This run uses the ASAP7 PDK with modified .lib files. The gates' delay, capacitance and power values were changed, so the results differ from those of the original ASAP7. The other PDK files (.lef, .gds, wire RC) are unchanged.

File: src/rtl/alu_pkg.sv
// rtl/alu_pkg.sv - shared ALU op codes and helpers for the ALU arbiter
// Purpose: ALU control encodings, legality check and id-width helper.
// Ports: none (package).
package alu_pkg;

  localparam int ALU_CTRL_WIDTH = 3;

  localparam logic [ALU_CTRL_WIDTH-1:0] ALU_CTRL_ADD  = 3'b000;
  localparam logic [ALU_CTRL_WIDTH-1:0] ALU_CTRL_SLT  = 3'b010;
  localparam logic [ALU_CTRL_WIDTH-1:0] ALU_CTRL_SLTU = 3'b011;
  localparam logic [ALU_CTRL_WIDTH-1:0] ALU_CTRL_XOR  = 3'b100;
  localparam logic [ALU_CTRL_WIDTH-1:0] ALU_CTRL_OR   = 3'b110;
  localparam logic [ALU_CTRL_WIDTH-1:0] ALU_CTRL_AND  = 3'b111;

  // 001 and 101 have no ALU meaning and must never reach the ALU.
  function automatic logic alu_ctrl_legal(input logic [ALU_CTRL_WIDTH-1:0] ctrl);
    case (ctrl)
      ALU_CTRL_ADD, ALU_CTRL_SLT, ALU_CTRL_SLTU,
      ALU_CTRL_XOR, ALU_CTRL_OR, ALU_CTRL_AND: return 1'b1;
      default:                                 return 1'b0;
    endcase
  endfunction

  // Requester id width; a single requester still gets a 1-bit id.
  function automatic int id_width(input int n);
    return (n > 1) ? $clog2(n) : 1;
  endfunction

endpackage

File: src/rtl/rr_arbiter.sv
// rtl/rr_arbiter.sv - round-robin arbiter owning the rotating priority pointer
// Purpose: pick the first set request at or after rr_ptr (modulo NUM_REQ).
// Ports:
//   clk_i      clock
//   reset_i    synchronous active-high reset, rr_ptr -> 0
//   req_i      per-requester request (already masked by the caller)
//   advance_i  allow the pointer to move past a grant this cycle
//   gnt_o      one-hot grant
//   gnt_id_o   index of the granted requester
module rr_arbiter
  import alu_pkg::*;
#(
  parameter  int NUM_REQ  = 2,
  localparam int ID_WIDTH = id_width(NUM_REQ)
) (
  input  logic                clk_i,
  input  logic                reset_i,
  input  logic [NUM_REQ-1:0]  req_i,
  input  logic                advance_i,
  output logic [NUM_REQ-1:0]  gnt_o,
  output logic [ID_WIDTH-1:0] gnt_id_o
);

  logic [ID_WIDTH-1:0] ptr_q, ptr_d;
  logic                found;
  int                  idx;
  int                  nxt;

  // Rotating search; idx wraps manually so NUM_REQ need not be a power of two.
  always_comb begin
    gnt_o    = '0;
    gnt_id_o = '0;
    found    = 1'b0;
    idx      = 0;
    for (int k = 0; k < NUM_REQ; k++) begin
      idx = int'(ptr_q) + k;
      if (idx >= NUM_REQ) idx = idx - NUM_REQ;
      if (!found && req_i[idx]) begin
        found      = 1'b1;
        gnt_o[idx] = 1'b1;
        gnt_id_o   = ID_WIDTH'(idx);
      end
    end
  end

  always_comb begin
    nxt = int'(gnt_id_o) + 1;
    if (nxt >= NUM_REQ) nxt = 0;
    ptr_d = (advance_i && found) ? ID_WIDTH'(nxt) : ptr_q;
  end

  always_ff @(posedge clk_i) begin
    if (reset_i) ptr_q <= '0;
    else         ptr_q <= ptr_d;
  end

endmodule

File: src/rtl/alu_arbiter.sv
// rtl/alu_arbiter.sv - round-robin sharing of one registered ALU between requesters
// Purpose: grant one requester per cycle, drive its op into the ALU, and steer
//   the result back ALU_LATENCY cycles later via a matching tag pipeline.
// Ports:
//   clk_i, reset_i          clock, synchronous active-high reset
//   flush_i                 drop all in-flight responses, block grants this cycle
//   req_valid_i/req_ready_o per-requester handshake (ready is one-hot)
//   req_din_0_i/_1_i        packed operands, requester i at [i*W +: W]
//   req_ctrl_i              packed 3-bit op codes
//   alu_din_0_o/_1_o/ctrl_o ALU inputs (zero when idle or op illegal)
//   alu_result_i            ALU output
//   rsp_valid_o             one-hot response pulse to the issuer
//   rsp_result_o/rsp_err_o  response data / illegal-op flag
//   busy_o                  any op in flight
module alu_arbiter
  import alu_pkg::*;
#(
  parameter  int REG_DATA_WIDTH = 32,
  parameter  int NUM_REQ        = 2,
  parameter  int ALU_LATENCY    = 1,
  localparam int ID_WIDTH       = id_width(NUM_REQ)
) (
  input  logic                                clk_i,
  input  logic                                reset_i,
  input  logic                                flush_i,
  input  logic [NUM_REQ-1:0]                  req_valid_i,
  output logic [NUM_REQ-1:0]                  req_ready_o,
  input  logic [NUM_REQ*REG_DATA_WIDTH-1:0]   req_din_0_i,
  input  logic [NUM_REQ*REG_DATA_WIDTH-1:0]   req_din_1_i,
  input  logic [NUM_REQ*ALU_CTRL_WIDTH-1:0]   req_ctrl_i,
  output logic [REG_DATA_WIDTH-1:0]           alu_din_0_o,
  output logic [REG_DATA_WIDTH-1:0]           alu_din_1_o,
  output logic [ALU_CTRL_WIDTH-1:0]           alu_ctrl_o,
  input  logic [REG_DATA_WIDTH-1:0]           alu_result_i,
  output logic [NUM_REQ-1:0]                  rsp_valid_o,
  output logic [REG_DATA_WIDTH-1:0]           rsp_result_o,
  output logic                                rsp_err_o,
  output logic                                busy_o
);

  localparam int W    = REG_DATA_WIDTH;
  localparam int LAST = ALU_LATENCY - 1;

  logic                      blocked;
  logic [NUM_REQ-1:0]        req_eff;
  logic [NUM_REQ-1:0]        gnt;
  logic [ID_WIDTH-1:0]       gnt_id;
  logic                      issue;
  logic                      issue_err;
  logic [W-1:0]              sel_din_0, sel_din_1;
  logic [ALU_CTRL_WIDTH-1:0] sel_ctrl;

  logic [ALU_LATENCY-1:0]    tag_v_q;
  logic [ALU_LATENCY-1:0]    tag_err_q;
  logic [ID_WIDTH-1:0]       tag_id_q [ALU_LATENCY];
  logic                      rsp_live;

  // No grant can happen while flushing or in reset, so nothing new enters the pipe.
  assign blocked = flush_i | reset_i;
  assign req_eff = req_valid_i & {NUM_REQ{~blocked}};

  rr_arbiter #(.NUM_REQ(NUM_REQ)) u_rr_arbiter (
    .clk_i     (clk_i),
    .reset_i   (reset_i),
    .req_i     (req_eff),
    .advance_i (~blocked),
    .gnt_o     (gnt),
    .gnt_id_o  (gnt_id)
  );

  assign req_ready_o = gnt;
  assign issue       = |gnt;

  always_comb begin
    sel_din_0 = '0;
    sel_din_1 = '0;
    sel_ctrl  = '0;
    for (int i = 0; i < NUM_REQ; i++) begin
      if (gnt[i]) begin
        sel_din_0 = req_din_0_i[i*W +: W];
        sel_din_1 = req_din_1_i[i*W +: W];
        sel_ctrl  = req_ctrl_i[i*ALU_CTRL_WIDTH +: ALU_CTRL_WIDTH];
      end
    end
  end

  // Illegal ops still consume the slot but present an idle ALU input.
  assign issue_err   = issue & ~alu_ctrl_legal(sel_ctrl);
  assign alu_din_0_o = issue_err ? '0 : sel_din_0;
  assign alu_din_1_o = issue_err ? '0 : sel_din_1;
  assign alu_ctrl_o  = issue_err ? '0 : sel_ctrl;

  always_ff @(posedge clk_i) begin
    if (reset_i) begin
      tag_v_q   <= '0;
      tag_err_q <= '0;
      for (int k = 0; k < ALU_LATENCY; k++) tag_id_q[k] <= '0;
    end else begin
      tag_v_q[0]   <= issue;
      tag_err_q[0] <= issue_err;
      tag_id_q[0]  <= gnt_id;
      for (int k = 1; k < ALU_LATENCY; k++) begin
        tag_v_q[k]   <= tag_v_q[k-1];
        tag_err_q[k] <= tag_err_q[k-1];
        tag_id_q[k]  <= tag_id_q[k-1];
      end
      if (flush_i) tag_v_q <= '0;
    end
  end

  assign busy_o = |tag_v_q;

  // A response sitting at the pipe output in the flush/reset cycle is killed
  // too, so no op issued before the flush ever pulses rsp_valid.
  assign rsp_live = tag_v_q[LAST] & ~blocked;

  always_comb begin
    rsp_valid_o = '0;
    for (int i = 0; i < NUM_REQ; i++) begin
      rsp_valid_o[i] = rsp_live & (tag_id_q[LAST] == ID_WIDTH'(i));
    end
  end

  assign rsp_err_o    = rsp_live & tag_err_q[LAST];
  assign rsp_result_o = tag_err_q[LAST] ? '0 : alu_result_i;

endmodule

File: config.mk
export PLATFORM = asap7
export DESIGN_NAME = alu_arbiter
export DESIGN_NICKNAME = d
export VERILOG_FILES = /design/src/rtl/alu_pkg.sv /design/src/rtl/rr_arbiter.sv /design/src/rtl/alu_arbiter.sv
export SDC_FILE = /design/constraint.sdc
export NUM_CORES = 1
export LEC_CHECK = 0
export BC_NLDM_LIB_FILES = /design/modified/asap7sc7p5t_AO_RVT_FF_nldm_211120.lib /design/modified/asap7sc7p5t_INVBUF_RVT_FF_nldm_220122.lib /design/modified/asap7sc7p5t_OA_RVT_FF_nldm_211120.lib /design/modified/asap7sc7p5t_SIMPLE_RVT_FF_nldm_211120.lib /design/modified/asap7sc7p5t_SEQ_RVT_FF_nldm_220123.lib
export BUFFER_PORTS_ARGS = -buffer_cell BUFx2_ASAP7_75t_R
export CAP_MARGIN = 20
export CORE_MARGIN = 1.5
export CORE_UTILIZATION = 32
export CORNER = BC
export CTS_CLUSTER_DIAMETER = 25
export DETAILED_ROUTE_END_ITERATION = 7
export PLACE_DENSITY = 0.86
export SLEW_MARGIN = 40
export SYNTH_ARGS = -nofsm -noshare
export SYNTH_HDL_FRONTEND = slang
export SYNTH_SLANG_ARGS = --single-unit
File: constraint.sdc
# times in ps, capacitances in fF
create_clock -name clk_i -period 310 [get_ports clk_i]
set_input_delay 93 -clock clk_i [delete_from_list [all_inputs] [get_ports clk_i]]
set_output_delay 93 -clock clk_i [all_outputs]
set_load 2 [all_outputs]
File: asap7_excerpts/config.mk
# Excerpt of asap7/config.mk
# The design's config.mk overrides what is set with ?=.
export DONT_USE_CELLS          = *x1p*_ASAP7* *xp*_ASAP7*
export DONT_USE_CELLS          += SDF* ICG*
export PLACE_DENSITY ?= 0.60
export MIN_ROUTING_LAYER       ?= M2
export MIN_CLK_ROUTING_LAYER   ?= M4
export MAX_ROUTING_LAYER       ?= M7
File: asap7_excerpts/tech.lef
# Excerpt of asap7/lef/asap7_tech_1x_201209.lef
LAYER M1
  TYPE ROUTING ;
  DIRECTION VERTICAL ;
  PITCH 0.036 ;
  WIDTH 0.018 ;
END M1
LAYER M2
  TYPE ROUTING ;
  DIRECTION HORIZONTAL ;
  WIDTH 0.018 ;
  PITCH 0.045 0.036 ;
END M2
LAYER M3
  TYPE ROUTING ;
  DIRECTION VERTICAL ;
  PITCH 0.036 ;
  WIDTH 0.018 ;
END M3
LAYER M4
  TYPE ROUTING ;
  DIRECTION HORIZONTAL ;
  PITCH 0.048 ;
  WIDTH 0.024 ;
END M4
LAYER M5
  TYPE ROUTING ;
  DIRECTION VERTICAL ;
  PITCH 0.048 ;
  WIDTH 0.024 ;
END M5
LAYER M6
  TYPE ROUTING ;
  DIRECTION HORIZONTAL ;
  PITCH 0.064 ;
  WIDTH 0.032 ;
END M6
LAYER M7
  TYPE ROUTING ;
  DIRECTION VERTICAL ;
  PITCH 0.064 ;
  WIDTH 0.032 ;
  TYPE ROUTING ;
  DIRECTION VERTICAL ;
END M7
# Excerpt of asap7/lef/asap7sc7p5t_28_R_1x_220121a.lef
SITE asap7sc7p5t
  CLASS CORE ;
  SIZE 0.054 BY 0.270 ;
END asap7sc7p5t
File: asap7_excerpts/setRC.tcl
# Excerpt of asap7/setRC.tcl
# Resistance in kohm and capacitance in fF, per um of wire. Final timing uses extracted values instead.
set_layer_rc -layer M2 -resistance 4.62311E-02 -capacitance 1.84542E-01
set_layer_rc -layer M3 -resistance 3.63251E-02 -capacitance 1.53955E-01
set_layer_rc -layer M4 -resistance 2.03083E-02 -capacitance 1.89434E-01
set_layer_rc -layer M5 -resistance 1.93005E-02 -capacitance 1.71593E-01
set_layer_rc -layer M6 -resistance 1.18619E-02 -capacitance 1.76146E-01
set_layer_rc -layer M7 -resistance 1.25311E-02 -capacitance 1.47030E-01
set_wire_rc -signal -resistance 3.23151E-02 -capacitance 1.73323E-01
set_wire_rc -clock -resistance 5.13971E-02 -capacitance 1.44549E-01
File: asap7_excerpts/modified/cells.lib
/* modified .lib (not the original values) */
/* Excerpt of the modified library that the flow read. Cells: for some kinds of gate, the type with
   the most instances after synthesis of the first run. It also covers part of the worst setup path
   after layout of the first run. Some of that path's arcs have their delay table, with only the
   index points near the path's slews and loads. Of an arc's conditions, only those that set its
   delay on the path are kept. The other tables are samples, cut to their first index points. All
   files have the units and conditions of the first. Everything else is left out. */
/* /design/modified/asap7sc7p5t_AO_RVT_FF_nldm_211120.lib (modified) */
library (asap7sc7p5t_AO_RVT_FF_nldm_211120) {
  delay_model : table_lookup;
  capacitive_load_unit (1,ff);
  leakage_power_unit : "1pW";
  time_unit : "1ps";
  voltage_unit : "1V";
  nom_voltage : 0.77;
  lu_table_template (delay_template_7x7_x1) {
    variable_1 : input_net_transition;
    variable_2 : total_output_net_capacitance;
  }
  power_lut_template (power_template_7x7_x1) {
    variable_1 : input_transition_time;
    variable_2 : total_output_net_capacitance;
  }
  cell (AO22x1_ASAP7_75t_R) {
    area : 0.13122;
    leakage_power () {
      value : 56.0645;
    }
    pin (Y) {
      direction : output;
      function : "(A1 * A2) + (B1 * B2)";
      max_capacitance : 46.08;
      internal_power () {
        related_pin : "B2";
        when : "(!A1 * !A2 * B1)";
        rise_power (power_template_7x7_x1) {
          index_1 ("5, 10, 20");
          index_2 ("0.72, 1.44, 2.88");
          values ( \
            "0.0706946, 0.0735853, 0.0767216", \
            "0.068296, 0.0710181, 0.0741922", \
            "0.0661711, 0.0679914, 0.0705726" \
          );
        }
      }
    }
    pin (A1) {
      direction : input;
      capacitance : 0.34455;
      rise_capacitance : 0.34455;
      fall_capacitance : 0.344356;
    }
    pin (A2) {
      direction : input;
      capacitance : 0.374407;
      rise_capacitance : 0.369811;
      fall_capacitance : 0.374407;
    }
    pin (B1) {
      direction : input;
      capacitance : 0.364773;
      rise_capacitance : 0.364773;
      fall_capacitance : 0.360464;
    }
    pin (B2) {
      direction : input;
      capacitance : 0.386887;
      rise_capacitance : 0.386887;
      fall_capacitance : 0.386408;
    }
  }
  cell (AO22x2_ASAP7_75t_R) {
    area : 0.1458;
    pin (Y) {
      direction : output;
      function : "(A1 * A2) + (B1 * B2)";
      max_capacitance : 92.16;
      timing () {
        related_pin : "A1";
        timing_sense : positive_unate;
        timing_type : combinational;
        when : "(A2 * !B1 * B2)";
        cell_fall (delay_template_7x7_x1) {
          index_1 ("5, 10");
          index_2 ("1.44, 2.88, 5.76");
          values ( \
            "19.8216, 22.4223, 26.7172", \
            "21.0997, 23.7015, 28.001" \
          );
        }
      }
    }
    pin (A1) {
      direction : input;
      capacitance : 0.475344;
      rise_capacitance : 0.475344;
      fall_capacitance : 0.475048;
    }
    pin (A2) {
      direction : input;
      capacitance : 0.516628;
      rise_capacitance : 0.510455;
      fall_capacitance : 0.516628;
    }
    pin (B1) {
      direction : input;
      capacitance : 0.505786;
      rise_capacitance : 0.505786;
      fall_capacitance : 0.499525;
    }
    pin (B2) {
      direction : input;
      capacitance : 0.538476;
      rise_capacitance : 0.538476;
      fall_capacitance : 0.538446;
    }
  }
}
/* /design/modified/asap7sc7p5t_INVBUF_RVT_FF_nldm_220122.lib (modified) */
library (asap7sc7p5t_INVBUF_RVT_FF_nldm_211120) {
  lu_table_template (delay_template_7x7_x1) {
    variable_1 : input_net_transition;
    variable_2 : total_output_net_capacitance;
  }
  power_lut_template (power_template_7x7_x1) {
    variable_1 : input_transition_time;
    variable_2 : total_output_net_capacitance;
  }
  cell (BUFx2_ASAP7_75t_R) {
    area : 0.0729;
    leakage_power () {
      value : 44.3591;
    }
    pin (Y) {
      direction : output;
      function : "A";
      max_capacitance : 92.16;
      internal_power () {
        related_pin : "A";
        rise_power (power_template_7x7_x1) {
          index_1 ("5, 10");
          index_2 ("1.44, 2.88");
          values ( \
            "0.153209, 0.160201", \
            "0.148623, 0.154711" \
          );
        }
      }
    }
    pin (A) {
      direction : input;
      capacitance : 0.623205;
      rise_capacitance : 0.623205;
      fall_capacitance : 0.622842;
    }
  }
  cell (BUFx6f_ASAP7_75t_R) {
    area : 0.1458;
    pin (Y) {
      direction : output;
      function : "A";
      max_capacitance : 184.32;
      timing () {
        related_pin : "A";
        timing_sense : positive_unate;
        timing_type : combinational;
        cell_fall (delay_template_7x7_x1) {
          index_1 ("5, 10, 20, 40");
          index_2 ("2.88, 5.76, 11.52");
          values ( \
            "10.0294, 11.432, 13.789", \
            "11.494, 12.8863, 15.2607", \
            "14.1389, 15.5528, 17.8837", \
            "17.935, 19.4274, 21.8664" \
          );
        }
      }
    }
    pin (A) {
      direction : input;
      capacitance : 1.43981;
      rise_capacitance : 1.43981;
      fall_capacitance : 1.43599;
    }
  }
  cell (INVx1_ASAP7_75t_R) {
    area : 0.04374;
    leakage_power () {
      value : 23.8098;
    }
    pin (Y) {
      direction : output;
      function : "!A";
      max_capacitance : 46.08;
      timing () {
        related_pin : "A";
        timing_sense : negative_unate;
        timing_type : combinational;
        cell_rise (delay_template_7x7_x1) {
          index_1 ("5, 10");
          index_2 ("0.72, 1.44");
          values ( \
            "6.28063, 8.66876", \
            "8.06795, 10.7023" \
          );
        }
      }
    }
    pin (A) {
      direction : input;
      capacitance : 0.793111;
      rise_capacitance : 0.793066;
      fall_capacitance : 0.793111;
    }
  }
}
/* /design/modified/asap7sc7p5t_OA_RVT_FF_nldm_211120.lib (modified) */
library (asap7sc7p5t_OA_RVT_FF_nldm_211120) {
  lu_table_template (delay_template_7x7_x1) {
    variable_1 : input_net_transition;
    variable_2 : total_output_net_capacitance;
  }
  cell (OA211x2_ASAP7_75t_R) {
    area : 0.11664;
    leakage_power () {
      value : 50.5402;
    }
    pin (Y) {
      direction : output;
      function : "(A1 * B * C) + (A2 * B * C)";
      max_capacitance : 92.16;
      timing () {
        related_pin : "C";
        timing_sense : positive_unate;
        timing_type : combinational;
        when : "(A1 * A2 * B)";
        cell_fall (delay_template_7x7_x1) {
          index_1 ("5, 10");
          index_2 ("2.88, 5.76, 11.52");
          values ( \
            "43.5697, 50.2606, 61.4739", \
            "45.803, 52.5125, 63.7056" \
          );
        }
      }
    }
    pin (A1) {
      direction : input;
      capacitance : 0.449168;
      rise_capacitance : 0.44541;
      fall_capacitance : 0.449168;
    }
    pin (A2) {
      direction : input;
      capacitance : 0.473448;
      rise_capacitance : 0.473156;
      fall_capacitance : 0.473448;
    }
    pin (B) {
      direction : input;
      capacitance : 0.362724;
      rise_capacitance : 0.362724;
      fall_capacitance : 0.357142;
    }
    pin (C) {
      direction : input;
      capacitance : 0.371227;
      rise_capacitance : 0.371227;
      fall_capacitance : 0.364488;
    }
  }
}
/* /design/modified/asap7sc7p5t_SIMPLE_RVT_FF_nldm_211120.lib (modified) */
library (asap7sc7p5t_SIMPLE_RVT_FF_nldm_250407) {
  lu_table_template (delay_template_7x7) {
    variable_1 : input_net_transition;
    variable_2 : total_output_net_capacitance;
  }
  power_lut_template (power_template_7x7) {
    variable_1 : input_transition_time;
    variable_2 : total_output_net_capacitance;
  }
  cell (AND2x2_ASAP7_75t_R) {
    area : 0.08748;
    cell_leakage_power : 53.0059;
    leakage_power () {
      value : 53.0059;
    }
    pin (Y) {
      direction : output;
      function : "(A * B)";
      max_capacitance : 92.16;
      internal_power () {
        related_pin : "B";
        rise_power (power_template_7x7) {
          index_1 ("5, 10");
          index_2 ("1.44, 2.88, 5.76");
          values ( \
            "0.537051, 0.554985, 0.572247", \
            "0.52893, 0.544606, 0.563614" \
          );
        }
      }
    }
    pin (A) {
      direction : input;
      capacitance : 0.492008;
      rise_capacitance : 0.492008;
      fall_capacitance : 0.482185;
    }
    pin (B) {
      direction : input;
      capacitance : 0.502;
      rise_capacitance : 0.501241;
      fall_capacitance : 0.502;
    }
  }
  cell (AND2x4_ASAP7_75t_R) {
    area : 0.1458;
    pin (Y) {
      direction : output;
      function : "(A * B)";
      max_capacitance : 184.32;
      timing () {
        related_pin : "B";
        timing_sense : positive_unate;
        timing_type : combinational;
        cell_fall (delay_template_7x7) {
          index_1 ("5, 10, 20");
          index_2 ("2.88, 5.76");
          values ( \
            "16.0916, 18.7567", \
            "18.0709, 20.7316", \
            "21.8224, 24.4826" \
          );
        }
      }
    }
    pin (A) {
      direction : input;
      capacitance : 0.981612;
      rise_capacitance : 0.981612;
      fall_capacitance : 0.961942;
    }
    pin (B) {
      direction : input;
      capacitance : 0.945951;
      rise_capacitance : 0.944272;
      fall_capacitance : 0.945951;
    }
  }
  cell (NAND2x1_ASAP7_75t_R) {
    area : 0.08748;
    cell_leakage_power : 38.7021;
    leakage_power () {
      value : 38.7021;
    }
    pin (Y) {
      direction : output;
      function : "(!A) + (!B)";
      max_capacitance : 46.08;
      timing () {
        related_pin : "A";
        timing_sense : negative_unate;
        timing_type : combinational;
        cell_rise (delay_template_7x7) {
          index_1 ("5, 10");
          index_2 ("0.72, 1.44, 2.88");
          values ( \
            "6.1264, 7.70819, 10.7829", \
            "7.42124, 9.01248, 12.1082" \
          );
        }
      }
    }
    pin (A) {
      direction : input;
      capacitance : 1.23004;
      rise_capacitance : 1.23004;
      fall_capacitance : 1.19165;
    }
    pin (B) {
      direction : input;
      capacitance : 1.23183;
      rise_capacitance : 1.22999;
      fall_capacitance : 1.23183;
    }
  }
  cell (NOR2x1_ASAP7_75t_R) {
    area : 0.08748;
    cell_leakage_power : 43.1205;
    leakage_power () {
      value : 43.1205;
    }
    pin (Y) {
      direction : output;
      function : "(!A * !B)";
      max_capacitance : 46.08;
      timing () {
        related_pin : "A";
        timing_sense : negative_unate;
        timing_type : combinational;
        cell_rise (delay_template_7x7) {
          index_1 ("5, 10");
          index_2 ("0.72, 1.44");
          values ( \
            "6.38392, 8.16131", \
            "7.53061, 9.36473" \
          );
        }
      }
    }
    pin (A) {
      direction : input;
      capacitance : 1.24196;
      rise_capacitance : 1.20013;
      fall_capacitance : 1.24196;
    }
    pin (B) {
      direction : input;
      capacitance : 1.25878;
      rise_capacitance : 1.25878;
      fall_capacitance : 1.25654;
    }
  }
  cell (OR3x1_ASAP7_75t_R) {
    area : 0.08748;
    cell_leakage_power : 57.5173;
    leakage_power () {
      value : 57.5173;
    }
    pin (Y) {
      direction : output;
      function : "(A) + (B) + (C)";
      max_capacitance : 46.08;
      timing () {
        related_pin : "A";
        timing_sense : positive_unate;
        timing_type : combinational;
        cell_rise (delay_template_7x7) {
          index_1 ("5, 10");
          index_2 ("0.72, 1.44");
          values ( \
            "8.58756, 10.3768", \
            "9.79729, 11.5888" \
          );
        }
      }
    }
    pin (A) {
      direction : input;
      capacitance : 0.764823;
      rise_capacitance : 0.764823;
      fall_capacitance : 0.763386;
    }
    pin (B) {
      direction : input;
      capacitance : 0.717429;
      rise_capacitance : 0.703708;
      fall_capacitance : 0.717429;
    }
    pin (C) {
      direction : input;
      capacitance : 0.756134;
      rise_capacitance : 0.740801;
      fall_capacitance : 0.756134;
    }
  }
}
/* /design/modified/asap7sc7p5t_SEQ_RVT_FF_nldm_220123.lib (modified) */
library (asap7sc7p5t_SEQ_RVT_FF_nldm_220123) {
  lu_table_template (delay_template_7x7) {
    variable_1 : input_net_transition;
    variable_2 : total_output_net_capacitance;
  }
  cell (DFFHQNx1_ASAP7_75t_R) {
    area : 0.2916;
    leakage_power () {
      value : 105.489;
    }
    pin (QN) {
      direction : output;
      function : "IQN";
      max_capacitance : 46.08;
      timing () {
        related_pin : "CLK";
        timing_sense : non_unate;
        timing_type : rising_edge;
        cell_rise (delay_template_7x7) {
          index_1 ("5, 10, 20");
          index_2 ("0.72, 1.44, 2.88");
          values ( \
            "40.1683, 44.1326, 50.6142", \
            "42.0401, 45.957, 52.4459", \
            "45.0911, 49.0577, 55.5381" \
          );
        }
      }
    }
    pin (CLK) {
      direction : input;
      capacitance : 0.605532;
      rise_capacitance : 0.600241;
      fall_capacitance : 0.605532;
    }
    pin (D) {
      direction : input;
      capacitance : 0.720766;
      rise_capacitance : 0.720766;
      fall_capacitance : 0.718337;
    }
    ff (IQN,IQNN) {
      clocked_on : "CLK";
      next_state : "!D";
    }
  }
}
(results with the modified .lib)
## Word-level counts from Yosys, hierarchy flattened

Memory sizes are Yosys's and may differ from the RTL's.
Cells that the tools add are included.
W data, S select, Z words.

- Muxes and demuxes: 35
- $lt $le $gt $ge: 7
- Eq/ne operators: 5
- Add/sub/neg operators: 4
- Reductions and logical operators: 10
- Bitwise gates (word level): 11

Operators with widths:

| cell | count |
|---|---|
| $mux W32 | 9 |
| $ge A32 B1 Y1 const B | 2 |
| $lt A32 B3 Y1 const B | 2 |
| $ge A32 B3 Y1 const B | 1 |
| $sub A32 B3 Y32 const B | 1 |
| $mux W1 | 19 |
| $eq A3 B3 Y1 const B | 3 |
| $mux W3 | 3 |
| $eq A3 B2 Y1 const B | 2 |
| $reduce_or A6 Y1 | 1 |
| $and A1 B1 Y1 | 5 |
| $add A1 B1 Y2 const B | 2 |
| $logic_and A1 B1 Y1 | 4 |
| $mux W2 | 2 |
| $reduce_or A2 Y1 | 2 |
| $logic_not A3 Y1 | 1 |
| $not A1 Y1 | 3 |
| $sub A1 B2 Y3 const B | 1 |
| $and A2 B2 Y2 | 1 |
| $demux W1 S1 | 2 |
| $ge A1 B2 Y1 const B | 1 |
| $ge A2 B2 Y1 const B | 1 |
| $or A2 B2 Y2 | 1 |
| $logic_not A1 Y1 | 1 |
| other kinds (2) | 2 |

- Register bits after elaboration: 3
- Output and inout bits: 105
- Word-level logic and storage cells: 76
- Bits in writable memories: 1
- Memories kept: 1
- Input bits: 171

Memory list:

| name | depth | bits a word | rd ports | clocked after Yosys merged registers in | wr ports | RTL line | text |
|---|---|---|---|---|---|---|---|
| tag_id_q | 1 | 1 | 1 | 0 | 1 | alu_arbiter.sv:55 | `logic [ID_WIDTH-1:0] tag_id_q [ALU_LATENCY];` |

## Depth between registers and ports, before layout

Gate-level depths: netlist of the first run.

- Word-level depth: 18
- Mapped depth: 6
- Mapped depth without buffers: 4

## Cells and area by module

Synthesis of the first run repeated with hierarchy kept, for this count alone.

- Cell total of the unflattened synthesis: 293
- Area, all modules: 27.425 sq um

Modules (own cells, without submodules):

| module | seq. area each (sq um) | area an instance (sq um) | cells each | times used |
|---|---|---|---|---|
| alu_arbiter | 0.875 | 26.448 | 284 | 1 |
| rr_arbiter | 0.292 | 0.977 | 9 | 1 |

## Least setup slack after synthesis of the first run

No wires, ideal clock.

- Path type: input to output
- Start: in flush_i
- End: out alu_din_1_o[10]
- Data required time: 217.0 ps
- Cell stages on the path: 6
- Setup slack: 6.6 ps
- Arrival time: 210.4 ps
- Buffers on the path: 2
- Cell sequence: NOR2x2 > OA211x2 > BUFx6f > BUFx6f > AO22x2 > AND2x4

- Longest elaborated chain between the ends: 18
- Elaborated cells between the ends (all ways): 31
- Classes of those cells: eq/ne (5); mux (15); bitwise (6); reduce/logical (5)

Ends and longest elaborated chain:

| item | RTL line | text |
|---|---|---|
| from (decl) | alu_arbiter.sv:25 | `input logic flush_i,` |
| $or A1 B1 Y1 * | alu_arbiter.sv:59 | `assign blocked = flush_i \| reset_i;` |
| $not A1 Y1 * | alu_arbiter.sv:60 | `assign req_eff = req_valid_i & {NUM_REQ{~blocked}};` |
| $and A2 B2 Y2 * | alu_arbiter.sv:60 |  |
| $mux W1 (not written as such) (3 in series) | rr_arbiter.sv:38 | `if (!found && req_i[idx]) begin` |
| $mux W1 | rr_arbiter.sv:38 |  |
| $logic_not A1 Y1 | rr_arbiter.sv:38 |  |
| $logic_and A1 B1 Y1 | rr_arbiter.sv:38 |  |
| $mux W2 * | rr_arbiter.sv:38 |  |
| $mux W3 (2 in series) | alu_arbiter.sv:79 | `if (gnt[i]) begin` |
| $eq A3 B2 Y1, or another cell as far along | alu_pkg.sv:17 | `case (ctrl)` |
| $reduce_or A6 Y1 | alu_pkg.sv:17 |  |
| $mux W1 | alu_pkg.sv:17 |  |
| $not A1 Y1 | alu_arbiter.sv:88 | `assign issue_err = issue & ~alu_ctrl_legal(sel_ctrl);` |
| $and A1 B1 Y1 | alu_arbiter.sv:88 |  |
| $mux W32 * | alu_arbiter.sv:90 | `assign alu_din_1_o = issue_err ? '0 : sel_din_1;` |
| to (decl) | alu_arbiter.sv:32 | `output logic [REG_DATA_WIDTH-1:0] alu_din_1_o,` |

Mark *: on every way between the ends. The rest lies on a longest branch, timed or not. The select of a mux whose other input is x is not followed.

## Worst setup path after layout of the first run

- Start: in req_valid_i[0]
- End: out alu_din_1_o[16]

- Longest elaborated chain between the ends: 16
- Elaborated cells between the ends (all ways): 29
- Classes of those cells: eq/ne (5); mux (15); bitwise (4); reduce/logical (5)

Ends and longest elaborated chain:

| item | RTL line | text |
|---|---|---|
| from (decl) | alu_arbiter.sv:26 | `input logic [NUM_REQ-1:0] req_valid_i,` |
| $and A2 B2 Y2 * | alu_arbiter.sv:60 |  |
| $mux W1 (not written as such) (3 in series) | rr_arbiter.sv:38 |  |
| $mux W1 | rr_arbiter.sv:38 |  |
| $logic_not A1 Y1 | rr_arbiter.sv:38 |  |
| $logic_and A1 B1 Y1 | rr_arbiter.sv:38 |  |
| $mux W2 * | rr_arbiter.sv:38 |  |
| $mux W3 (2 in series) | alu_arbiter.sv:79 |  |
| $eq A3 B2 Y1, or another cell as far along | alu_pkg.sv:17 |  |
| $reduce_or A6 Y1 | alu_pkg.sv:17 |  |
| $mux W1 | alu_pkg.sv:17 |  |
| $not A1 Y1 | alu_arbiter.sv:88 |  |
| $and A1 B1 Y1 | alu_arbiter.sv:88 |  |
| $mux W32 * | alu_arbiter.sv:90 |  |

Marks and branches as above.

## Use of the excerpt's cells after synthesis of the first run

Cells by type:

| library cell | count | area (sq um) |
|---|---|---|
| AND2x2 | 56 | 4.899 |
| AO22x1 | 45 | 5.905 |
| AND2x4 | 43 | 6.269 |
| AO22x2 | 21 | 3.062 |
| BUFx2 | 17 | 1.239 |
| BUFx6f | 8 | 1.166 |
| INVx1 | 6 | 0.262 |
| DFFHQNx1 | 4 | 1.166 |
| NOR2x1 | 3 | 0.262 |
| OA211x2 | 2 | 0.233 |
| NAND2x1 | 1 | 0.087 |
| OR3x1 | 1 | 0.087 |
| other types (7) | 10 | 1.021 |
| all cells | 217 | 25.661 |

## Cell delays on the worst setup path of the routed design of the first run

Loads are pin plus wire capacitance. Wire resistance can move a delay away from a plain table lookup.

- Path type: input to output
- Arrival at the input port: 93.0 ps

Arcs:

| library cell | timing arc | edge in and out | input wire delay (ps) | input slew (ps) | output load (fF) | arc delay (ps) |
|---|---|---|---|---|---|---|
| BUFx6f | A to Y | fall to fall | 0.1 | 0.4 | 1.97 | 8.2 |
| BUFx6f | A to Y | fall to fall | 0.1 | 4.3 | 2.62 | 9.6 |
| OA211x2 | C to Y | fall to fall | 0.2 | 4.9 | 5.08 | 48.4 |
| BUFx6f | A to Y | fall to fall | 0.3 | 30.3 | 6.46 | 17.3 |
| BUFx6f | A to Y | fall to fall | 1.3 | 9.7 | 5.65 | 12.5 |
| AO22x2 | A1 to Y | fall to fall | 0.7 | 7.6 | 1.38 | 20.3 |
| AND2x4 | B to Y | fall to fall | 0.2 | 8.5 | 1.79 | 16.4 |
| BUFx6f | A to Y | fall to fall | 0.2 | 7.0 | 2.38 | 10.3 |

- Arrival time: 239.5 ps
- Data required time: 217.0 ps
- Setup slack: -22.5 ps

(results with the modified .lib)
==> results of run 1 <==
-- cell families after synthesis --
group / count (synthesis) / synth area share, %
DFF: 4 / 4.545
AOI/OAI and AO/OA: 72 / 37.44
and+or+nand+nor: 109 / 47.27
buffers and inverters: 32 / 10.74
-- power by group --
part	total, mW	leakage (nW)	internal [mW]	switching [mW]
clock network	0.0170	0.0665	0.00869	0.00834
registers	0.0187	0.457	0.0180	0.000707
logic	0.153	25.2	0.0899	0.0633
-- stage by stage --
step / cell area, um^2 / setup TNS, ps / instances
2_1_floorplan: 25.66 / 0 / 217
3_3_place_gp: 46.54 / -1391 / 542
3_5_place_dp: 46.54 / -1453 / 542
4_1_cts: 49.73 / -1057 / 555
5_1_grt: 52.95 / -1455 / 558
6_report: 52.95 / -1238 / 558
-- layout make-up --
type | instances | share of cell area, %
clock buffer | 3 | 0.4130
inverter | 6 | 0.4956
multi-input combinational | 181 | 43.14
sequential | 4 | 2.203
tap | 64 | 3.524
timing repair buffer | 300 | 50.22
-- how the worst max path moves through the flow --
stage	from	to	slack (ps)	cells after the start
finish	req_valid_i[0]	alu_din_1_o[16]	-23	8
detailed placement	req_valid_i[0]	alu_din_1_o[30]	-25	7
floorplan	flush_i	alu_din_1_o[10]	7	6
global placement	req_valid_i[0]	alu_din_0_o[31]	-24	7
CTS	req_valid_i[0]	alu_din_0_o[21]	-19	8
global route	req_valid_i[0]	alu_din_1_o[16]	-26	8
-- state kept, by name, summed over array words and instances (netlist names) --
name                cells
tag_id_q                1
tag_err_q               1
u_rr_arbiter.ptr_q      1
busy_o                  1
-- cells in the mapped netlist (all sizes together) --
cell    instances
OA211           2
OA21            2
AND2           99
AND5            1
DFFHQN          4
AO22           66
AND3            3
NAND2           1
NOR2            4
AO21            1
AOI21           1
OR3             1
BUF            26
INV             6
-- what timing repair did --
item                       4_1_cts  5_1_grt
setup endpoints to repair       67       67
setup buffers                    4        1
gates cloned                     6        2
resized for setup               68       86
pin swaps                        5        7
-- worst reg2reg max path, stage by stage, from the launching register on --
cell and delay [ps]:
DFFHQNx1 56, OA211x2 50, BUFx3 24, OA21x2 30
-- layer usage --
layer  part of all wire [%]  routed length, um  vias up  track usage (%)
M7                        0                  0        -                0
M6                        0                  0        0                0
M5                       11                152        0            6.101
M4                       18                239      123            5.495
M3                       40                537      356            18.49
M2                       30                402     1618            19.20
M1                        -                  -     1320                -
==> results.py, run 1 <==
metrics = {
    "sta": {
        "slew_headroom_pct": 86.73,
        "finalClockSkew_ps": 0.6491,
        "timing.final.hold_violations": 0,
        "max_clock_freq_mhz": 3007,
        "period_minus_slack_ps": 332.5,
        "setup_viol": 67,
        "rsz0062_at_grt": "true",
        "slew_viol_final": 0,
        "post-route-period-util_pct": 107.3,
        "tightest_slew_ps": 42.46,
        "setup_slack_ps": -22.54,
        "holdWs_ps": 71.89,
    },
    "route": {
        "avgViaCountPerCell": 6.124,
        "drc": 0,
        "wl_per_cell_um": 2.384,
        "drt_wl_total_um": 1330,
        "num_vias": 3417,
        "firstDrtPassIters": 3,
        "drt_iter0_markers": 52,
        "ant_nets": 0,
    },
    "outcome": {
        "status": "finished with violations",
        "violations": "negative setup slack",
    },
    "floorplanning": {
        "core-area_um2": 76.98,
        "start_util_pct": 33.33,
        "die_area_um2": 142.9,
        "io_pins": 276,
        "fp.dieW_um": 11.95,
        "dieHeight_um": 11.95,
        "row_count": 32,
    },
    "clock_tree": {
        "cts_buffers": 3,
        "clock_sinks": 4,
        "clock-root-buffer": "BUFx2",
        "hold_buffers": 0,
        "clkTransAtPathRegs_ps": 6,
        "cts_tree": "done",
        "clk_latency_ps": 22,
        "clock_path_buffers": 2,
        "htreeDepth": 1,
    },
    "final_layout": {
        "fillers": 398,
        "nets": 667,
        "drive_gt1_share_pct": 92.51,
        "seqCellArea_um2": 1.166,
        "final_common_cell": "BUFx2",
        "syn_to_final_growth_pct": 106.4,
        "final_cell_mix": "BUFx2 (229), AND2x4 (53), BUFx6f (52), AO22x2 (49), AND2x2 (46)",
        "num_antenna_cells": 0,
        "multi_input_area_um2": 22.85,
        "fin_util_pct": 68.79,
    },
    "setup_path": {
        "r2r_slack_ps": 138,
        "cp.required_ps": 217,
        "path_class": "primary input to primary output",
        "critPathTopFamily": "compound AO/OA/AOI/OAI gates",
        "worst-path-buf-inv": 5,
        "endpoint_kind": "primary output",
        "crit_path_frequent_cell": "BUFx6f",
        "start_kind": "primary input",
        "worstReg2RegEnd": "u_rr_arbiter.ptr_q",
        "worst_r2r_path_depth": 3,
        "slowest_stage": "OA211x2",
        "r2r-start": "u_rr_arbiter.ptr_q",
        "max_stage_delay_ps": 48,
        "arrival_ps": 240,
        "crit_fanout": 7,
        "crit_chain": "BUFx6f, BUFx6f, OA211x2, BUFx6f, BUFx6f, AO22x2, AND2x4, BUFx6f",
    },
    "synthesis": {
        "post-synth-top-area-fraction_pct": 24.43,
        "ys_seq_elements": 4,
        "seq_area_frac_synth_pct": 4.545,
        "yosys-top-cells-area": "AND2x4 (24%), AO22x1 (23%), AND2x2 (19%), AO22x2 (12%), BUFx2 (4.8%)",
        "synth_top_area_cell": "AND2x4",
        "syn_area_um2": 25.66,
        "syn_avg_cell_area_um2": 0.1183,
        "syn_inst": 217,
        "syn_nets": 388,
        "yosys_warnings": 1,
        "ys_types": 19,
    },
    "worst_hold_path": {
        "hold_class": "flip-flop to flip-flop",
        "hold_start": "u_rr_arbiter.ptr_q",
        "min_path_cells": 3,
        "min_to": "tag_id_q[0]",
    },
    "pwr": {
        "power.total_mw": 0.1890,
        "p_per_area_nw_per_um2": 3569,
        "power_leakage_nw": 25.68,
        "ir_worst_vdd_mv": 0.9846,
    },
    "placement": {
        "portBuffers": 275,
        "place_ws_ps": -24.85,
        "place.gp.congestion": 0.5904,
        "dp_hpwl_um": 1070,
    },
    "global_routing": {
        "grt_usage_pct": 9.981,
        "grt_first_pass_wirelength_um": 1788,
        "grt_start_max_net_pins": 38,
        "grt_pass1_vias": 3443,
        "gr-total-overflow": 0,
    },
    "run": {
        "drv_cap": 0,
    },
}
Power figures use the tool's default switching activity.
==> run 2: changes to the inputs <==
- PLACE_DENSITY: 0.86 -> 0.8
(results with the modified .lib)
==> run 2 against run 1 <==
The run still ends with negative setup slack unresolved. Clock power increased by 4%. First-iteration DRC count shrank 3.8%. Clock-buffer cell count unchanged. Clock skew rose by 0.061 ps. Combinational power increased by 8%. Maximum frequency rose by 1.5%. Design area grew 6.3%. Cell count is 0.72% higher. Non-clock buffer count increased by 4. Sequential share of layout area down 0.13 points. Largest power group unchanged. Highest routed layer unchanged.
==> results.py, run 2 (synthesis results as in run 1) <==
metrics = {
    "outcome": {
        "status": "finished with violations",
        "violations": "negative setup slack",
    },
    "global_routing": {
        "grt_start_max_net_pins": 47,
        "grt_usage_pct": 11.03,
        "grt_pass1_vias": 3485,
        "grt_first_pass_wirelength_um": 1928,
        "gr-total-overflow": 0,
    },
    "clock_tree": {
        "hold_buffers": 0,
        "cts_buffers": 3,
        "clock_path_buffers": 2,
        "cts_tree": "done",
        "clock-root-buffer": "BUFx2",
        "clkTransAtPathRegs_ps": 6,
        "htreeDepth": 1,
        "clock_sinks": 4,
        "clk_latency_ps": 22,
    },
    "setup_path": {
        "slowest_stage": "OA211x2",
        "r2r-start": "u_rr_arbiter.ptr_q",
        "worstReg2RegEnd": "tag_err_q",
        "endpoint_kind": "primary output",
        "cp.required_ps": 217,
        "crit_chain": "BUFx12f, NOR2x2, OA211x2, BUFx6f, BUFx12f, AO22x2, AND2x4, BUFx6f",
        "max_stage_delay_ps": 41,
        "r2r_slack_ps": 125,
        "path_class": "primary input to primary output",
        "arrival_ps": 235,
        "start_kind": "primary input",
        "crit_fanout": 23,
        "worst_r2r_path_depth": 6,
    },
    "floorplanning": {
        "dieHeight_um": 11.95,
        "row_count": 32,
        "start_util_pct": 33.33,
        "io_pins": 276,
        "core-area_um2": 76.98,
        "fp.dieW_um": 11.95,
        "die_area_um2": 142.9,
    },
    "route": {
        "avgViaCountPerCell": 6.263,
        "ant_nets": 0,
        "num_vias": 3520,
        "wl_per_cell_um": 2.544,
        "firstDrtPassIters": 4,
        "drt_iter0_markers": 50,
        "drt_wl_total_um": 1430,
        "drc": 0,
    },
    "placement": {
        "place.gp.congestion": 0.5876,
        "dpl.cell_count": 541,
        "place_ws_ps": -28.04,
        "dp_hpwl_um": 1100,
        "portBuffers": 275,
    },
    "worst_hold_path": {
        "min_path_cells": 3,
        "min_to": "tag_id_q[0]",
        "hold_start": "u_rr_arbiter.ptr_q",
        "hold_class": "flip-flop to flip-flop",
    },
    "sta": {
        "timing.final.hold_violations": 0,
        "rsz0062_at_grt": "true",
        "post-route-period-util_pct": 105.7,
        "holdWs_ps": 73.75,
        "max_clock_freq_mhz": 3053,
        "period_minus_slack_ps": 327.5,
        "slew_headroom_pct": 84.12,
        "setup_viol": 67,
        "finalClockSkew_ps": 0.7101,
        "finalSetupTns_ps": -990.4,
        "slew_viol_final": 0,
        "tightest_slew_ps": 50.82,
        "setup_slack_ps": -17.53,
    },
    "final_layout": {
        "fin_util_pct": 73.13,
        "num_antenna_cells": 0,
        "final_cells": 562,
        "final_common_cell": "BUFx2",
        "final_cell_mix": "BUFx2 (209), BUFx6f (72), AND2x4 (61), AO22x2 (52), AND2x2 (38)",
        "syn_to_final_growth_pct": 119.4,
        "nets": 671,
        "drive_gt1_share_pct": 93.37,
    },
    "pwr": {
        "power_leakage_nw": 28.70,
        "ir_worst_vdd_mv": 1.286,
        "p_per_area_nw_per_um2": 3587,
    },
    "run": {
        "drv_cap": 0,
    },
}
==> run 2: changes by cell type in the layout (fill, tap and decap cells not counted), sizes merged <==
cell  before  now
BUF      303  307
==> run 2: through the flow <==
step / instance area [um^2] / power, mW
floorplan: 25.66 / 0.08895
global placement: 46.39 / 0.1487
detailed placement: 46.39 / 0.1500
CTS: 54.05 / 0.1923
global route: 56.29 / 0.2095
finish: 56.29 / 0.2019
==> run 2: layout make-up <==
type                            instances  area, um^2
Tap cell                               64       1.866
Timing Repair Buffer                  304       29.36
Sequential cell                         4       1.166
Inverter                                6      0.2624
Fill cell                             368       20.69
Multi-Input combinational cell        181       23.42
Clock buffer                            3      0.2187
==> run 2: worst max-delay path, delay by kind of cell <==
kind	cells	cell delay, ps
buffers and inverters	4	50
AOI/OAI and AO/OA	2	64
and+or+nand+nor	2	25
==> run 2: worst max-delay path by stage <==
stage                   startpoint         endpoint  slack [ps]  cells past startpoint
floorplan                  flush_i  alu_din_1_o[10]           7                      6
global placement    req_valid_i[0]  alu_din_1_o[29]         -26                      7
detailed placement  req_valid_i[0]  alu_din_1_o[29]         -28                      7
CTS                 req_valid_i[0]   alu_din_1_o[5]         -15                      8
global route               reset_i   alu_din_0_o[7]         -20                      8
finish                     reset_i    alu_ctrl_o[0]         -18                      8
==> run 2: where the power goes <==
part,switching (mW),internal [mW]
logic,0.0673,0.0983
clock network,0.00885,0.00870
registers,0.000853,0.0180
total,0.0770,0.125
==> run 2: timing repair <==
item                                   CTS  global route
gates resized for setup                167            60
pin swaps                               18            12
endpoints found under the hold margin    0             0
setup endpoints to repair               67            67
cloned                                   8             4
setup buffers                            4             2
==> run 2: layer usage <==
metal / vias up / track usage (%) / routed length (um)
M7: - / 0 / 0
M6: 0 / 0 / 0
M5: 0 / 6.572 / 167
M4: 164 / 9.130 / 277
M3: 362 / 20.67 / 588
M2: 1666 / 18.36 / 397
M1: 1328 / - / -
==> run 3: changes to the inputs <==
- BUFFER_PORTS_ARGS: -buffer_cell BUFx2_ASAP7_75t_R -> default
- DONT_BUFFER_PORTS: default -> 1
- PLACE_DENSITY: 0.8 -> default
(results with the modified .lib)
==> run 3 against run 2 <==
The run still ends with negative setup slack unresolved. Clock power barely moved. Sequential cell count is the same. Global-route usage shrank 3.6 points. Clock skew is 0.16 ps lower. Register-to-register slack better by 12 ps. Core utilization is 34 points lower. Cell count is 50% lower. Die area is the same. Largest cell class is now multi-input gates.
==> results.py, run 3 (synthesis results as in run 1) <==
metrics = {
    "final_layout": {
        "drive_gt1_share_pct": 75.23,
        "syn_to_final_growth_pct": 17.95,
        "fin_util_pct": 39.32,
        "num_antenna_cells": 0,
        "nets": 391,
        "final_cells": 282,
        "final_cell_mix": "AND2x4 (66), AO22x2 (33), AO22x1 (33), AND2x2 (33), BUFx6f (12)",
        "stdcell_area_um2": 30.27,
        "final_common_cell": "AND2x4",
        "fillers": 355,
    },
    "global_routing": {
        "grt_first_pass_wirelength_um": 1309,
        "grt_start_max_net_pins": 42,
        "grt_pass1_vias": 2145,
        "grt_usage_pct": 7.385,
        "gr-total-overflow": 0,
    },
    "sta": {
        "finalClockSkew_ps": 0.5496,
        "setup_viol": 15,
        "max_clock_freq_mhz": 3209,
        "finalSetupTns_ps": -14.44,
        "post-route-period-util_pct": 100.5,
        "tightest_slew_ps": 42.24,
        "timing.final.hold_violations": 0,
        "rsz0062_at_grt": "true",
        "setup_slack_ps": -1.672,
        "period_minus_slack_ps": 311.7,
        "holdWs_ps": 61.80,
        "slew_headroom_pct": 86.80,
        "slew_viol_final": 0,
    },
    "clock_tree": {
        "cts_buffers": 3,
        "htreeDepth": 1,
        "clock-root-buffer": "BUFx2",
        "clock_sinks": 4,
        "cts_tree": "done",
        "clk_latency_ps": 22,
        "clkTransAtPathRegs_ps": 7,
        "clock_path_buffers": 2,
    },
    "outcome": {
        "status": "finished with violations",
        "violations": "negative setup slack",
    },
    "pwr": {
        "power.total_mw": 0.1209,
        "ir_worst_vdd_mv": 0.6803,
        "power_leakage_nw": 17.24,
        "p_per_area_nw_per_um2": 3994,
    },
    "floorplanning": {
        "fp.dieW_um": 11.95,
        "io_pins": 276,
        "dieHeight_um": 11.95,
        "row_count": 32,
        "core-area_um2": 76.98,
        "die_area_um2": 142.9,
        "start_util_pct": 33.33,
    },
    "worst_hold_path": {
        "hold_class": "flip-flop to flip-flop",
        "min_path_cells": 2,
    },
    "setup_path": {
        "cp.required_ps": 217,
        "start_kind": "primary input",
        "endpoint_kind": "primary output",
        "worst_r2r_path_depth": 6,
        "arrival_ps": 219,
        "crit_fanout": 18,
        "path_class": "primary input to primary output",
    },
    "route": {
        "drt_iter0_markers": 28,
        "drc": 0,
        "avgViaCountPerCell": 7.798,
        "num_vias": 2199,
        "wl_per_cell_um": 3.699,
        "drt_wl_total_um": 1043,
        "ant_nets": 0,
        "firstDrtPassIters": 2,
    },
    "placement": {
        "dpl.cell_count": 272,
        "placed_area_um2": 27.05,
        "portBuffers": 0,
        "place_ws_ps": -0.3044,
        "dp_hpwl_um": 901.9,
        "place.gp.congestion": 0.6056,
    },
    "run": {
        "drv_cap": 0,
    },
}
-- run 3: changes by cell type in the layout (fill, tap and decap cells not counted), moves of 5 or more --
cell | previous run | this run
AND2x2 | 38 | 33
AND2x4 | 61 | 66
AO22x1 | 14 | 33
AO22x2 | 52 | 33
BUFx12f | 9 | 4
BUFx2 | 209 | 3
BUFx3 | 17 | 8
BUFx6f | 72 | 12
-- run 3: final timing paths --
kind / to / from / slack, ps
setup / recovery: alu_din_1_o[21] / flush_i / -2
hold / removal: tag_id_q[0] / u_rr_arbiter.ptr_q / 62
setup reg to reg: tag_err_q / u_rr_arbiter.ptr_q / 137
hold reg to reg: tag_id_q[0] / u_rr_arbiter.ptr_q / 62
-- run 3: metal layers --
metal,track usage [%],vias up,wire length [um]
M1,-,768,-
M5,4.598,0,138
M2,13.69,994,326
M3,12.29,316,370
M7,0,-,0
M6,0,0,0
M4,6.382,121,208
-- run 3: power by group --
group,switching (mW),internal (mW),total (mW)
sequential,0.000673,0.0180,0.0186
combinational,0.0415,0.0430,0.0845
clock,0.00902,0.00871,0.0177
-- run 3: cell type report --
type	instances	area, um^2	share of cell area, %
multi-input combinational	181	23.26	76.83
sequential	4	1.166	3.854
inverter	6	0.2624	0.8671
timing repair buffer	24	3.499	11.56
clock buffer	3	0.2187	0.7225
tap	64	1.866	6.166
-- run 3: worst max-delay path, stage by stage --
cell	delay, ps
NOR2x2	8
OA211x2	43
BUFx6f	15
BUFx6f	13
AO22x2	22
AND2x4	17
-- run 3: what timing repair did --
action,4_1_cts,5_1_grt
hold endpoints to repair,0,0
setup endpoints to repair,9,63
pin swaps,1,2
resized for setup,0,54
hold buffers,0,0
setup buffers,0,3
gates cloned,0,4
